File: config.mk
export PLATFORM = ihp-sg13g2
export DESIGN_NAME = sub39_share_arb
export DESIGN_NICKNAME = d
export VERILOG_FILES = /design/src/rtl/sub39_share_arb.sv
export SDC_FILE = /design/constraint.sdc
export NUM_CORES = 1
export LEC_CHECK = 0
export BUFFER_PORTS_ARGS = -buffer_cell sg13g2_buf_2
export CAP_MARGIN = 20
export CORE_ASPECT_RATIO = 0.75
export CORE_MARGIN = 22
export CORE_UTILIZATION = 54
export CTS_BUF_LIST = sg13g2_buf_4
export CTS_CLUSTER_SIZE = 6
export DETAILED_ROUTE_END_ITERATION = 8
export PLACE_DENSITY = 0.94
export SYNTH_ARGS = -nofsm -noshare
export SYNTH_HDL_FRONTEND = slang
export SYNTH_SLANG_ARGS = --single-unit
File: constraint.sdc
create_clock -name clk -period 2.4 [get_ports clk]
set_input_delay 0.12 -clock clk [delete_from_list [all_inputs] [get_ports clk]]
set_output_delay 0.12 -clock clk [all_outputs]
set_load 0.1 [all_outputs]
File: src/rtl/sub39_share_arb.sv
// Shares one combinational sub39 subtractor among NREQ requesters with a round-robin
// arbiter; one operation in flight, result held until the consumer accepts it.

module sub39 #(
    parameter int WIDTH = 38
) (
    input  logic [WIDTH:0] a,
    input  logic [WIDTH:0] b,
    output logic [WIDTH:0] out
);
    assign out = a - b;
endmodule

module sub39_share_arb #(
    parameter int WIDTH = 38,
    parameter int NREQ  = 4,
    parameter int IDW   = 2
) (
    input  logic                    clk,
    input  logic                    rst_n,
    input  logic [NREQ-1:0]         req_valid,
    output logic [NREQ-1:0]         req_ready,
    input  logic [NREQ*(WIDTH+1)-1:0] req_a,
    input  logic [NREQ*(WIDTH+1)-1:0] req_b,
    output logic                    resp_valid,
    input  logic                    resp_ready,
    output logic [WIDTH:0]          resp_data,
    output logic                    resp_borrow,
    output logic [IDW-1:0]          resp_id,
    output logic                    busy,
    output logic [1:0]              state_dbg
);
    localparam int DW = WIDTH + 1;

    // Handshakes: a beat moves on a rising edge where valid and ready are both 1;
    // ready never depends on anything but current inputs and registered state.
    typedef enum logic [1:0] {IDLE, EXEC, DONE, HOLD} state_t;

    state_t          state, state_nx;
    logic [IDW-1:0]  rr_ptr;
    logic [IDW-1:0]  id_q;
    logic [WIDTH:0]  a_q, b_q;
    logic [WIDTH:0]  diff;
    logic [IDW-1:0]  idx_hi, idx_lo, grant_idx, next_ptr;
    logic            found_hi, found_lo;
    logic [WIDTH:0]  a_sel, b_sel;
    logic            xfer;

    sub39 #(.WIDTH(WIDTH)) u_sub (
        .a   (a_q),
        .b   (b_q),
        .out (diff)
    );

    // Lowest valid index at or above rr_ptr wins; otherwise wrap to lowest valid index.
    always_comb begin
        idx_hi   = '0;
        idx_lo   = '0;
        found_hi = 1'b0;
        found_lo = 1'b0;
        for (int i = NREQ - 1; i >= 0; i--) begin
            if (req_valid[i]) begin
                idx_lo   = IDW'(i);
                found_lo = 1'b1;
                if (IDW'(i) >= rr_ptr) begin
                    idx_hi   = IDW'(i);
                    found_hi = 1'b1;
                end
            end
        end
        grant_idx = found_hi ? idx_hi : idx_lo;
        next_ptr  = (grant_idx == IDW'(NREQ - 1)) ? '0 : grant_idx + IDW'(1);
    end

    always_comb begin
        req_ready = '0;
        a_sel     = '0;
        b_sel     = '0;
        for (int i = 0; i < NREQ; i++) begin
            if (state == IDLE && found_lo && grant_idx == IDW'(i)) begin
                req_ready[i] = 1'b1;
                a_sel        = req_a[i*DW +: DW];
                b_sel        = req_b[i*DW +: DW];
            end
        end
        xfer = |req_ready;
    end

    always_comb begin
        state_nx = state;
        case (state)
            IDLE: if (xfer) state_nx = EXEC;
            EXEC: state_nx = DONE;
            DONE: state_nx = HOLD;
            HOLD: if (resp_ready) state_nx = IDLE;
            default: state_nx = IDLE;
        endcase
    end

    always_ff @(posedge clk) begin
        if (!rst_n) state <= IDLE;
        else        state <= state_nx;
    end

    always_ff @(posedge clk) begin
        if (!rst_n) begin
            rr_ptr      <= '0;
            id_q        <= '0;
            a_q         <= '0;
            b_q         <= '0;
            resp_valid  <= 1'b0;
            resp_data   <= '0;
            resp_borrow <= 1'b0;
            resp_id     <= '0;
        end else begin
            case (state)
                IDLE: if (xfer) begin
                    a_q    <= a_sel;
                    b_q    <= b_sel;
                    id_q   <= grant_idx;
                    rr_ptr <= next_ptr;
                end
                // Borrow comes from an explicit compare, not the subtractor's carry.
                DONE: begin
                    resp_data   <= diff;
                    resp_borrow <= (a_q < b_q);
                    resp_id     <= id_q;
                    resp_valid  <= 1'b1;
                end
                HOLD: if (resp_ready) resp_valid <= 1'b0;
                default: ;
            endcase
        end
    end

    assign busy      = (state != IDLE);
    assign state_dbg = state;
endmodule

==> results of run 1 <==
-- layout by cell type (no fill, tap or decap), types with 16 or more instances in the layout --
cell	n
buf_2	374
nand2_1	179
a21oi_1	142
dfrbpq_1	127
tiehi	127
nor2_1	124
buf_1	93
mux4_1	78
buf_4	50
o21ai_1	48
inv_1	46
nand2b_1	39
xnor2_1	31
nor2b_1	28
nand3_1	28
nor3_1	25
xor2_1	24
a221oi_1	17
a21o_1	16
-- per-layer routing --
metal | global-route usage | routed length (um)
Metal2 | 0.320 | 25300
Metal3 | 0.228 | 24400
Metal4 | 0.00799 | 3170
Metal5 | 0.000629 | 158
-- final cells by class --
class | count | share of cell area
sequential | 127 | 0.279
clock buffer | 49 | 0.0319
multi-input combinational | 851 | 0.452
timing repair buffer | 469 | 0.184
inverter | 46 | 0.0113
clock inverter | 1 | 0.000244
tie | 127 | 0.0413
-- registers in the layout, summed over array words and instances, names as in the netlist --
signal,flops
resp_borrow,1
id_q,2
resp_id,2
resp_valid,1
resp_data,39
b_q,39
state_dbg,2
rr_ptr,2
a_q,39
-- through the flow --
step	worst slack, ns	hold slack, ns	cell area [um^2]	instances
2_1_floorplan	0.0511	0.273	18200	1228
3_3_place_gp	0.329	0.283	21500	1617
3_5_place_dp	0.262	0.281	21500	1617
4_1_cts	0.152	0.0788	22300	1668
5_1_grt	0.0515	0.0542	22300	1670
6_report	0.165	0.0895	22300	1670
-- cells by family (layout without fill, tap and decap cells) --
logic type,count (synthesis),in the layout
multiplexers,82,82
buffers and inverters,123,565
other,1,127
XOR/XNOR,55,55
AO/OA/AOI/OAI,231,231
flip-flops,127,127
AND/OR/NAND/NOR,483,483
-- power by group --
| group | total (mW) | switching [mW] | internal, mW |
|---|---|---|---|
| logic | 3.01 | 1.72 | 1.28 |
| registers | 3.39 | 0.175 | 3.22 |
| clock network | 1.34 | 0.595 | 0.744 |
| total | 7.74 | 2.49 | 5.24 |
-- what timing repair did --
action	in CTS	in global routing
hold buffers	1	0
hold endpoints to repair	3	0
setup endpoints to repair	0	1
setup buffers	0	2
-- worst max-delay path, cell delays in order, from the launching register on --
cell and delay [ns]:
dfrbpq_1 0.24, nor2b_2 0.16, a221oi_1 0.13, a221oi_1 0.15
buf_2 0.14, o21ai_1 0.10, a21o_1 0.12, a221oi_1 0.17
buf_1 0.22, a21oi_1 0.15, o21ai_1 0.21, a21o_1 0.16
nand3_1 0.08, a21oi_1 0.09
-- worst max path at each step --
| stage | start | end | slack (ns) | cells after the start |
|---|---|---|---|---|
| 2_1_floorplan | state_dbg[0]$_SDFFE_PN0P_ | req_ready[3] | 0.05 | 6 |
| 3_3_place_gp | b_q[24]$_SDFFE_PN0P_ | resp_data[37]$_SDFFE_PN0P_ | 0.33 | 12 |
| 3_5_place_dp | b_q[24]$_SDFFE_PN0P_ | resp_data[37]$_SDFFE_PN0P_ | 0.26 | 12 |
| 4_1_cts | b_q[24]$_SDFFE_PN0P_ | resp_data[37]$_SDFFE_PN0P_ | 0.15 | 12 |
| 5_1_grt | rr_ptr[0]$_SDFFE_PN0P_ | req_ready[2] | 0.05 | 8 |
| 6_report | b_q[24]$_SDFFE_PN0P_ | resp_data[37]$_SDFFE_PN0P_ | 0.17 | 13 |
==> run_results.csv, run 1 <==
group,metric,value,unit
outcome,status,"finished with violations",
outcome,violations,"max-fanout violations",
synthesis,synth_most_common_cell,"nand2_1",
power_and_ir_drop,pwr_density_cell,347,nW/um^2
hold_path,hold_depth,4,
global_route,grt-ovfl-total,0,
detailed_routing,postRouteAntennaNets,0,
global_route,grt_start_max_net_pins,17,
synthesis,syn_area_per_cell,15.7,um^2
detailed_routing,dr_total_vias,10200,
cells_and_area,layout.nets,1990,
detailed_routing,drt-total-wl,52900,um
sta,slew_headroom,0.702,
cells_and_area,utilization,0.716,
power_and_ir_drop,p_leak,699,nW
global_route,grt_pass1_vias,10400,
clock_network,clkSinkCount,127,
sta,setup_viol,0,
sta,rsz0062_at_grt,"no",
clock_network,cts_tree,"done",
floorplanning,coreArea,31100,um^2
power_and_ir_drop,max-vdd-ir-drop,7460,uV
synthesis,synth-compound-area-share,0.131,
clock_network,cts_resized,0,
synthesis,yosysTopAreaCell,"dfrbpq_1",
placement,io_buffers,368,
clock_network,clkLatencyLatePin,0.40,ns
detailed_routing,via_per_inst,6.13,
clock_network,h-tree-depth,5,
clock_network,clk_root_buffer_cell,"buf_4",
global_route,antenna_found_initial,0,
clock_network,cts_made_buffers,49,
floorplanning,start_util,0.554,
cells_and_area,diodes,0,
flow_run,maxCapViolCount,0,
placement,globalplace.congestion,0.643,
setup_path,r2r-end,"resp_data[37]$_SDFFE_PN0P_",
synthesis,yosys-mux-area-fraction,0.176,
sta,slew_viol_final,0,
sta,setup_tns,0,ns
floorplanning,tap_cells,0,
setup_path,critPathKind,"register to register",
setup_path,critPathMaxFanout,6,
floorplanning,dieArea,49800,um^2
floorplanning,rows,40,
synthesis,synth_top_area_share,0.360,
sta,finalCriticalPeriod,2.23,ns
detailed_routing,drc_errors,0,
synthesis,synthTopCellsByCount,"nand2_1 (179), a21oi_1 (142), dfrbpq_1 (127), nor2_1 (124), mux4_1 (78)",
synthesis,yosys_warnings,1,
cells_and_area,fillers,1415,
cells_and_area,multiInputGateArea,10100,um^2
setup_path,crit_required,2.66,ns
power_and_ir_drop,power,7.74,mW
setup_path,critPathLaunchType,"register",
sta,max_slew.worst_pin.slew,0.747,ns
setup_path,r2r_cells,13,
floorplanning,ios,369,
setup_path,r2r_start,"b_q[24]$_SDFFE_PN0P_",
placement,place_hpwl,43700,um
global_route,grt_usage,0.137,
sta,timing.final.hold_violations,0,
clock_network,cts_max_path_buffers,3,
sta,drv_fanout,1,
synthesis,seq_area_frac_synth,0.360,
hold_path,hold_path.startpoint,"req_b[155]",
floorplanning,die_h,199,um
clock_network,clk_pin_slew,0.04,ns
floorplanning,die_w,250,um
cells_and_area,area_delta_synth_final,29.2,%
cells_and_area,drive_above_1_share,0.260,
synthesis,yosysUniqueCellTypes,37,
hold_path,hold_end,"b_q[38]$_SDFFE_PN0P_",
sta,fmax,0.448,GHz
synthesis,syn-instance-count,1102,
synthesis,synth-xor-area-share,0.0462,
detailed_routing,drtIter0Drc,762,
cells_and_area,seq_area,6220,um^2
synthesis,synth.cell_area,17300,um^2
setup_path,endpoint_kind,"register",
hold_path,hold_class,"input port to register",
global_route,grt_pass1_wl,76400,um
synthesis,synth_comb_area_leader,"simple AND/OR/NAND/NOR gates",
synthesis,ys_seq_elements,127,
detailed_routing,firstDrtPassIters,5,
synthesis,synthSimpleGateAreaFrac,0.231,
setup_path,reg2reg_slack,0.17,ns
setup_path,cp.arrival,2.50,ns
sta,skew,0.0194,ns
synthesis,ys_top_cells_by_area,"dfrbpq_1 (36%), mux4_1 (17%), nand2_1 (7.5%)",
synthesis,ys.flop_type,"dfrbpq_1",
sta,fin_crit_sh,0.931,
detailed_routing,drt-wirelength-per-cell,31.7,um
(Power assumes the default switching activity.)
==> run 2: changes to the inputs <==
Settings changed: CORE_UTILIZATION 54 to 42, PLACE_DENSITY 0.94 to 0.77, SYNTH_HIERARCHICAL set to 1.
==> run_results.csv, run 2 <==
group,metric,value,unit
setup_path,reg2reg_slack,0.16,ns
synthesis,synth-compound-area-share,0.0777,
detailed_routing,drtIter0Drc,446,
sta,skew,0.0133,ns
cells_and_area,drive_above_1_share,0.289,
synthesis,ys.flop_type,"dfrbpq_1",
cells_and_area,area_delta_synth_final,26.5,%
placement,globalplace.congestion,0.639,
sta,setup_tns,0,ns
outcome,status,"finished with violations",
cells_and_area,diodes,0,
hold_path,hold_class,"input port to register",
synthesis,yosys_warnings,4,
sta,holdWs,0.130,ns
placement,dp_worst_setup_slack,0.00942,ns
synthesis,synth_comb_area_leader,"multiplexers",
global_route,grt_pass1_wl,74000,um
setup_path,critPathMaxFanout,5,
setup_path,crit_family,"compound AO/OA/AOI/OAI gates",
outcome,violations,"max-fanout violations",
floorplanning,rows,48,
cells_and_area,layout.nets,2018,
clock_network,h-tree-depth,5,
cells_and_area,final_common_cell,"buf_2",
cells_and_area,utilization,0.543,
synthesis,synthSimpleGateAreaFrac,0.198,
power_and_ir_drop,p_leak,1420,nW
setup_path,critPathLaunchType,"register",
setup_path,r2r-end,"resp_data[27]$_SDFFE_PN0P_",
sta,drv_fanout,1,
detailed_routing,dr_total_vias,9729,
floorplanning,die_h,229,um
placement,io_buffers,368,
hold_path,hold_path.startpoint,"req_valid[2]",
detailed_routing,drc_errors,0,
global_route,grt-ovfl-total,0,
sta,max_slew.worst_pin.slew,0.663,ns
synthesis,syn_area_per_cell,17.6,um^2
clock_network,clkLatencyLatePin,0.40,ns
synthesis,yosysTopAreaCell,"dfrbpq_1",
synthesis,seq_area_frac_synth,0.323,
synthesis,synth.cell_area,19200,um^2
setup_path,crit_buf_inv,2,
power_and_ir_drop,power,8.45,mW
clock_network,clk_root_buffer_cell,"buf_4",
clock_network,cts_tree,"done",
placement,place_hpwl,42400,um
hold_path,hold_depth,4,
sta,finalCriticalPeriod,2.24,ns
floorplanning,dieArea,66800,um^2
clock_network,clkSinkCount,127,
setup_path,r2r_start,"a_q[0]$_SDFFE_PN0P_",
sta,slew_viol_final,0,
sta,slew_headroom,0.736,
cells_and_area,top_regs,"a_q (39), b_q (39), resp_data (39)",
floorplanning,coreArea,44800,um^2
sta,setup_viol,0,
synthesis,yosys-mux-area-fraction,0.267,
setup_path,critPathKind,"register to register",
detailed_routing,drt-wirelength-per-cell,29.8,um
global_route,grt_usage,0.0967,
sta,setup_slack,0.163,ns
synthesis,synthTopCellsByCount,"and2_1 (129), dfrbpq_1 (127), mux2_1 (119), mux4_1 (78), o21ai_1 (57)",
clock_network,clk_pin_slew,0.04,ns
synthesis,synth_most_common_cell,"and2_1",
synthesis,synth-xor-area-share,0.0649,
setup_path,cp.arrival,2.51,ns
global_route,grt_start_max_net_pins,17,
cells_and_area,final_cell_area,24300,um^2
placement,place_area,23500,um^2
setup_path,slowest_stage,"dfrbpq_1",
setup_path,crit_path_max_incr_delay,0.23,ns
synthesis,syn-instance-count,1091,
cells_and_area,fillers,2505,
cells_and_area,final_cell_mix,"buf_2 (399), and2_1 (128), tiehi (127)",
synthesis,ys_top_cells_by_area,"dfrbpq_1 (32%), mux4_1 (15%), mux2_1 (11%)",
detailed_routing,postRouteAntennaNets,0,
detailed_routing,drt-total-wl,50600,um
floorplanning,tap_cells,0,
setup_path,crit_required,2.68,ns
floorplanning,start_util,0.430,
synthesis,ys_seq_elements,127,
flow_run,maxCapViolCount,0,
detailed_routing,via_per_inst,5.73,
sta,fin_crit_sh,0.932,
placement,place_inst,1636,
synthesis,synth_top_area_share,0.323,
cells_and_area,fin_cells,1698,
hold_path,hold_end,"state_dbg[0]$_SDFFE_PN0P_",
setup_path,endpoint_kind,"register",
sta,timing.final.hold_violations,0,
clock_network,cts_made_buffers,49,
setup_path,r2r_cells,16,
power_and_ir_drop,pwr_density_cell,347,nW/um^2
clock_network,cts_max_path_buffers,3,
power_and_ir_drop,max-vdd-ir-drop,10900,uV
setup_path,path_cells,"nand2b_1 > a221oi_1 > a21o_2 > o21ai_1 > buf_2 > a221oi_1 > and2_2 > a221oi_1 > nor3_2 > o21ai_1 > buf_1 > o21ai_1 > nand2_1 > nor4_1 > mux2_1 > and2_1",
global_route,grt_pass1_vias,10300,
floorplanning,die_w,291,um
global_route,antenna_found_initial,0,
floorplanning,ios,369,
sta,fmax,0.447,GHz
detailed_routing,firstDrtPassIters,6,
synthesis,yosysUniqueCellTypes,42,
==> run 2: how the worst max path moves through the flow <==
stage                                  to  cells past startpoint                 startpoint
2_1_floorplan                req_ready[2]                      5  state_dbg[0]$_SDFFE_PN0P_
6_report       resp_data[27]$_SDFFE_PN0P_                     16        a_q[0]$_SDFFE_PN0P_
4_1_cts        resp_data[37]$_SDFFE_PN0P_                     15        b_q[1]$_SDFFE_PN0P_
3_5_place_dp   resp_data[37]$_SDFFE_PN0P_                     15        b_q[1]$_SDFFE_PN0P_
3_3_place_gp   resp_data[37]$_SDFFE_PN0P_                     15        b_q[1]$_SDFFE_PN0P_
5_1_grt        resp_data[27]$_SDFFE_PN0P_                     16        b_q[1]$_SDFFE_PN0P_
==> run 2: tightest hold or removal path, stage by stage <==
cell	delay (ns)
buf_2	0.07
nor4_1	0.08
o21ai_1	0.11
and2_1	0.09
==> run 2: kinds of logic (layout without fill, tap and decap cells) <==
| kind of cell | Yosys count | after routing |
|---|---|---|
| and+or+nand+nor | 415 | 415 |
| muxes | 197 | 197 |
| DFF | 127 | 127 |
| other | 1 | 127 |
| xor gates and xnor gates | 86 | 86 |
| buffers and inverters | 120 | 601 |
| AOI/OAI and AO/OA | 145 | 145 |
==> run 2: layout make-up <==
type | count | area, um^2 | share of cell area
multi-input combinational | 843 | 11700 | 0.480
sequential | 127 | 6230 | 0.256
timing repair buffer | 495 | 4480 | 0.184
clock inverter | 1 | 5.44 | 0.000224
inverter | 56 | 307 | 0.0126
clock buffer | 49 | 711 | 0.0292
tie | 127 | 922 | 0.0379
==> run 2: what timing repair did <==
action | CTS | global route
setup buffers | 0 | 10
hold buffers | 2 | 0
gates resized for setup | 0 | 8
endpoints found under the setup margin | 0 | 10
hold endpoints to repair | 4 | 0
==> run 2: power breakdown <==
group          total [mW]  internal (mW)  switching, mW
registers            3.49           3.26          0.225
logic                3.63           1.77           1.86
clock network        1.33          0.744          0.587
total                8.45           5.78           2.67
==> run 2: per-layer routing <==
layer   GRT usage  part of all wire  vias to the layer above  wire, um
Metal1          -                 -                     5136         -
Metal2      0.228              0.52                     4403     26100
Metal3      0.164              0.46                      186     23500
Metal4    0.00158             0.019                        4       957
Metal5          0           0.00087                        -        44
